`src/rtl/alu_mw_sequencer.sv`:
```
`default_nettype none
// ============================================================================
// Module   : alu_mw_sequencer
// Brief    : Drives the shared 32-bit ALU one word per clock (LS word first)
//            to build a WORDS x 32-bit add/subtract with carry chaining and
//            full-width NZCV flags. Valid/ready request in, valid/ready out.
// Revision : 1.0 - initial release
// ============================================================================
module alu_mw_sequencer #(
    parameter int WORDS = 2
) (
    input  logic                  CLK,
    input  logic                  Reset,
    input  logic                  req_valid,
    output logic                  req_ready,
    input  logic                  req_op,
    input  logic [32*WORDS-1:0]   req_a,
    input  logic [32*WORDS-1:0]   req_b,
    output logic                  resp_valid,
    input  logic                  resp_ready,
    output logic [32*WORDS-1:0]   resp_result,
    output logic [3:0]            resp_flags,
    output logic                  busy,
    output logic [31:0]           alu_src_a,
    output logic [31:0]           alu_src_b,
    output logic [3:0]            alu_control,
    output logic                  alu_c_in,
    input  logic [31:0]           alu_result,
    input  logic [3:0]            alu_flags
);

    localparam int                 c_IDX_W    = (WORDS > 2) ? 2 : 1;
    localparam logic [c_IDX_W-1:0] c_LAST_IDX = c_IDX_W'(WORDS - 1);
    localparam logic [c_IDX_W-1:0] c_IDX_ONE  = c_IDX_W'(1);

    localparam logic [1:0] c_IDLE = 2'd0;
    localparam logic [1:0] c_RUN  = 2'd1;
    localparam logic [1:0] c_DONE = 2'd2;

    localparam logic [3:0] c_ALU_ADD = 4'b0100;
    localparam logic [3:0] c_ALU_ADC = 4'b0101;

    logic [1:0]            r_state;
    logic [1:0]            w_next_state;
    logic [c_IDX_W-1:0]    r_idx;
    logic                  r_op;
    logic [32*WORDS-1:0]   r_a;
    logic [32*WORDS-1:0]   r_b;   // already inverted for subtract
    logic                  r_carry;
    logic                  r_zacc;
    logic [32*WORDS-1:0]   r_result;
    logic [3:0]            r_flags;

    logic [31:0]           w_a_word;
    logic [31:0]           w_b_word;
    logic                  w_first;
    logic                  w_last;
    logic                  w_zsum;
    logic                  w_v;
    logic                  w_unused_flags;

    assign w_a_word = r_a[{r_idx, 5'b0} +: 32];
    assign w_b_word = r_b[{r_idx, 5'b0} +: 32];
    assign w_first  = (r_idx == '0);
    assign w_last   = (r_idx == c_LAST_IDX);

    // Non-zero accumulator restarts at word 0 so a stale value never leaks in
    assign w_zsum   = (w_first ? 1'b0 : r_zacc) | (|alu_result);

    // Signed overflow judged from the top word operands and the ALU sum
    assign w_v      = (w_a_word[31] == w_b_word[31]) && (alu_result[31] != w_a_word[31]);

    // Only the carry flag of the ALU is consumed
    assign w_unused_flags = ^{alu_flags[3:2], alu_flags[0]};

    assign resp_result = r_result;
    assign resp_flags  = r_flags;

    // State register
    always_ff @(posedge CLK) begin
        if (Reset) begin
            r_state <= c_IDLE;
        end else begin
            r_state <= w_next_state;
        end
    end

    // Next-state logic, handshake outputs and ALU bus drive
    always_comb begin
        w_next_state = r_state;
        req_ready    = 1'b0;
        resp_valid   = 1'b0;
        busy         = 1'b0;
        alu_src_a    = 32'd0;
        alu_src_b    = 32'd0;
        alu_control  = c_ALU_ADD;
        alu_c_in     = 1'b0;
        case (r_state)
            c_IDLE: begin
                req_ready = 1'b1;
                if (req_valid) begin
                    w_next_state = c_RUN;
                end
            end
            c_RUN: begin
                busy        = 1'b1;
                alu_src_a   = w_a_word;
                alu_src_b   = w_b_word;
                alu_control = c_ALU_ADC;
                // Word 0 injects the +1 of two's-complement subtract
                alu_c_in    = w_first ? r_op : r_carry;
                if (w_last) begin
                    w_next_state = c_DONE;
                end
            end
            c_DONE: begin
                busy       = 1'b1;
                resp_valid = 1'b1;
                if (resp_ready) begin
                    w_next_state = c_IDLE;
                end
            end
            default: begin
                w_next_state = c_IDLE;
            end
        endcase
    end

    // Operand capture, per-word result collection and flag accumulation
    always_ff @(posedge CLK) begin
        if (Reset) begin
            r_idx    <= '0;
            r_op     <= 1'b0;
            r_a      <= '0;
            r_b      <= '0;
            r_carry  <= 1'b0;
            r_zacc   <= 1'b0;
            r_result <= '0;
            r_flags  <= 4'd0;
        end else begin
            case (r_state)
                c_IDLE: begin
                    if (req_valid) begin
                        r_a      <= req_a;
                        r_b      <= req_op ? ~req_b : req_b;
                        r_op     <= req_op;
                        r_result <= '0;
                        r_idx    <= '0;
                        r_carry  <= 1'b0;
                        r_zacc   <= 1'b0;
                    end
                end
                c_RUN: begin
                    r_result[{r_idx, 5'b0} +: 32] <= alu_result;
                    r_carry                       <= alu_flags[1];
                    r_zacc                        <= w_zsum;
                    if (w_last) begin
                        r_flags <= {alu_result[31], ~w_zsum, alu_flags[1], w_v};
                    end else begin
                        r_idx <= r_idx + c_IDX_ONE;
                    end
                end
                default: begin
                end
            endcase
        end
    end

endmodule
`default_nettype wire
```
`config.mk`:
```
export PLATFORM = asap7
export DESIGN_NAME = alu_mw_sequencer
export DESIGN_NICKNAME = d
export VERILOG_FILES = /design/src/rtl/alu_mw_sequencer.sv
export SDC_FILE = /design/constraint.sdc
export NUM_CORES = 1
export LEC_CHECK = 0
export BUFFER_PORTS_ARGS = -buffer_cell BUFx4_ASAP7_75t_R
export CAP_MARGIN = 20
export CORE_MARGIN = 1
export CORE_UTILIZATION = 55
export CORNER = WC
export CTS_CLUSTER_SIZE = 20
export DETAILED_ROUTE_END_ITERATION = 10
export GPL_ROUTABILITY_DRIVEN = 0
export PLACE_DENSITY = 0.81
export SETUP_SLACK_MARGIN = 5.0
export SLEW_MARGIN = 25
export SYNTH_ARGS = -nofsm -noshare
export SYNTH_HDL_FRONTEND = slang
export SYNTH_SLANG_ARGS = --single-unit
```
`constraint.sdc`:
```
# times in ps, capacitances in fF
create_clock -name CLK -period 480 [get_ports CLK]
set_input_delay 72 -clock CLK [delete_from_list [all_inputs] [get_ports CLK]]
set_output_delay 72 -clock CLK [all_outputs]
set_load 1 [all_outputs]
```
==> results.md <==
- Status: finished with violations
- Violated checks: setup timing
- Max Freq: 1.92 GHz
- Vias in the first global route: 10300
- Vias: 11300
- Insertion delay to the later sink of the worst-skew pair: 140 ps
- DR DRC count: 0
- Die X: 19.1 µm
- Worst Tran Pin Value: 220 ps
- Final period utilization: 109%
- Post-synth top cells: 269 x BUFx2, 202 x DFFHQNx1, 196 x OA211x2
- Cell taking the most area after synthesis: DFFHQNx1
- Top post-synthesis cells by area: DFFHQNx1 37%, OA211x2 14%, BUFx2 12%
- Total power: 1030 µW
- Netlist cell types: 28
- Area grow syn2layout: 20.1%
- Most common flop cell mapped by yosys: DFFHQNx1
- Max cap viols: 0
- CTS buffer count: 26
- # rows: 62
- DR WL/cell: 2.13 µm
- Setup-failing EPs final: 65
- Root Buffer: BUFx4
- Seq/Total Area, Yosys: 36.8%
- Layout cell share with drive strength beyond 1: 58.9%
- Synth warnings: 1
- I/O pin cnt: 309
- Starting Density: 56.2%
- Diode count: 0
- WL final: 3460 µm
- Pin count of the biggest net entering global routing: 64
- Worst path slowest cell: DFFHQNx1
- Post-synthesis register bit count: 202
- Worst Hold Class: primary input to flop
- LEAKAGE: 2.82 µW
- Average via count per standard cell: 6.93
- Mapped Cells: 1330
- Critical path data required time: 408 ps
- Fin crit period: 522 ps
- RSZ-0062 raised after global routing: true
- Final nets: 1650
- GRT Total Usage: 11.1%
- Slew headroom: 31.4%
- Worst-path clk slew: 23 ps
- Synth Area per Inst: 0.120 µm²
- Die Area: 363 µm²
- Crit path cell chain: INVx2, AND2x4, BUFx12f, OA211x2, BUFx4
- Grt ovf: 0
- Routed Antenna Nets: 0
- H-tree levels: 1
- Clock sink total: 202
- Critical path class: flop to primary output
- CP Capture Type: primary output
- CP max stage delay: 86 ps
- First-pass GRT wire length: 5290 µm
- Final Max Slew Viols: 0
- Crit path DAT: 450 ps
- DP Worst Slack: 49.5 ps
- Initial DRT Pass Iterations: 4
- Core Area: 285 µm²
- CTS tree: built
- CTS max path bufs: 3
- Final setup skew: 10.1 ps
- Dpl hpwl: 2290 µm
- Initial DRC count: 358
- IO Port Bufs: 302
- Startpoint types: flop
- Pwr Density: 5340 nW/µm²
- Post-synth ARST share: 0%
- Die Ht: 19.1 µm
- Post-Syn Area: 160 µm²
- Count leader, synth: BUFx2
- Critical path fanouts, max: 44
- Final Hold Fails: 0
- Yosys top cell area share: 36.8%
- Final worst setup slack: -42.0 ps
- Peak VDD IR: 0.00230 V
- Fin Setup TNS: -2090 ps
==> sequential cells by signal, summed over array words and instances (netlist names) <==
signal	flops
r_op	1
resp_flags	4
r_b	64
r_state	2
r_carry	1
r_a	64
resp_result	64
r_idx	1
r_zacc	1
==> where the power goes <==
group,internal (µW),switching [µW]
Sequential,434,17.7
Clock,181,141
Combinational,147,103
==> final timing paths <==
kind                                     start         endpoint  slack, ps  cells after the start
worst max-delay path                r_state[0]    alu_src_b[25]        -42                      5
worst min-delay path            alu_result[14]  resp_result[14]          9                      3
worst max register to register           r_idx  resp_result[36]         18                      7
worst min register to register   resp_flags[2]    resp_flags[2]         97                      2
==> cell families (layout without fill, tap and decap cells) <==
kind of cell	after synthesis	in the layout	share of synthesized area, %
other	2	3	0.0547
AO/OA/AOI/OAI	276	276	19.6
AND/OR/NAND/NOR	351	351	19.3
XOR/XNOR	64	64	6.42
buffers and inverters	435	604	17.8
flip-flops	202	202	36.8
==> worst max-delay path, delay by kind of cell (launching register included) <==
kind / cells / cell delay, ps
AO/OA/AOI/OAI: 1 / 68
buffers and inverters: 3 / 100
AND/OR/NAND/NOR: 1 / 40
flip-flops: 1 / 86
==> metal layers <==
layer | wire length, µm | track usage [%]
M7 | 0 | 0
M6 | 0 | 0
M5 | 182 | 3.69
M4 | 451 | 4.84
M3 | 1600 | 21.8
M2 | 1220 | 24.3
==> stage by stage <==
stage               cells  cell area (µm²)  hold slack (ps)  utilization, %
floorplan            1331              160             63.3               -
global placement     1490              175             94.0            61.6
detailed placement   1490              175             93.1            61.6
CTS                  1590              189           0.0537            66.4
global route         1624              192            0.103            67.5
finish               1624              192             9.04            67.5
==> cell type report <==
class	count	area (µm²)
Sequential cell	202	58.9
Fill cell	1343	92.5
Inverter	139	6.17
Timing Repair Buffer	418	43.7
Clock inverter	3	0.496
Tie cell	3	0.131
Clock buffer	44	6.05
Tap cell	124	3.62
Multi-Input combinational cell	691	73.2
==> cell usage in the layout, fill, tap and decap left out, types with 2 or more instances in the layout <==
master      n
NOR2x1     64
OR4x1       8
OR3x1       8
AOI21x1     2
BUFx6f     19
XNOR2x2    32
BUFx2      92
AO31x2      2
DFFHQNx1  201
TIELOx1     2
OA21x2     69
BUFx5       4
BUFx16f     3
AND2x2     37
OR2x2      34
NAND2x1   152
BUFx4     281
BUFx12f    10
AO21x1      4
INVx3       3
INVx1     136
BUFx8      24
BUFx4f     18
AND3x1     35
OA211x2   196
NAND2x2    10
BUFx10      2
BUFx3       9
XOR2x2     32
==> what timing repair did <==
item / CTS / global route
setup buffers: 7 / 3
cloned: 7 / 1
pin swaps: 7 / 3
hold buffers: 39 / 28
hold endpoints to repair: 37 / 29
gates resized for setup: 75 / 15
endpoints found under the setup margin: 67 / 97
Note: power is estimated with default switching activity, not from simulation.
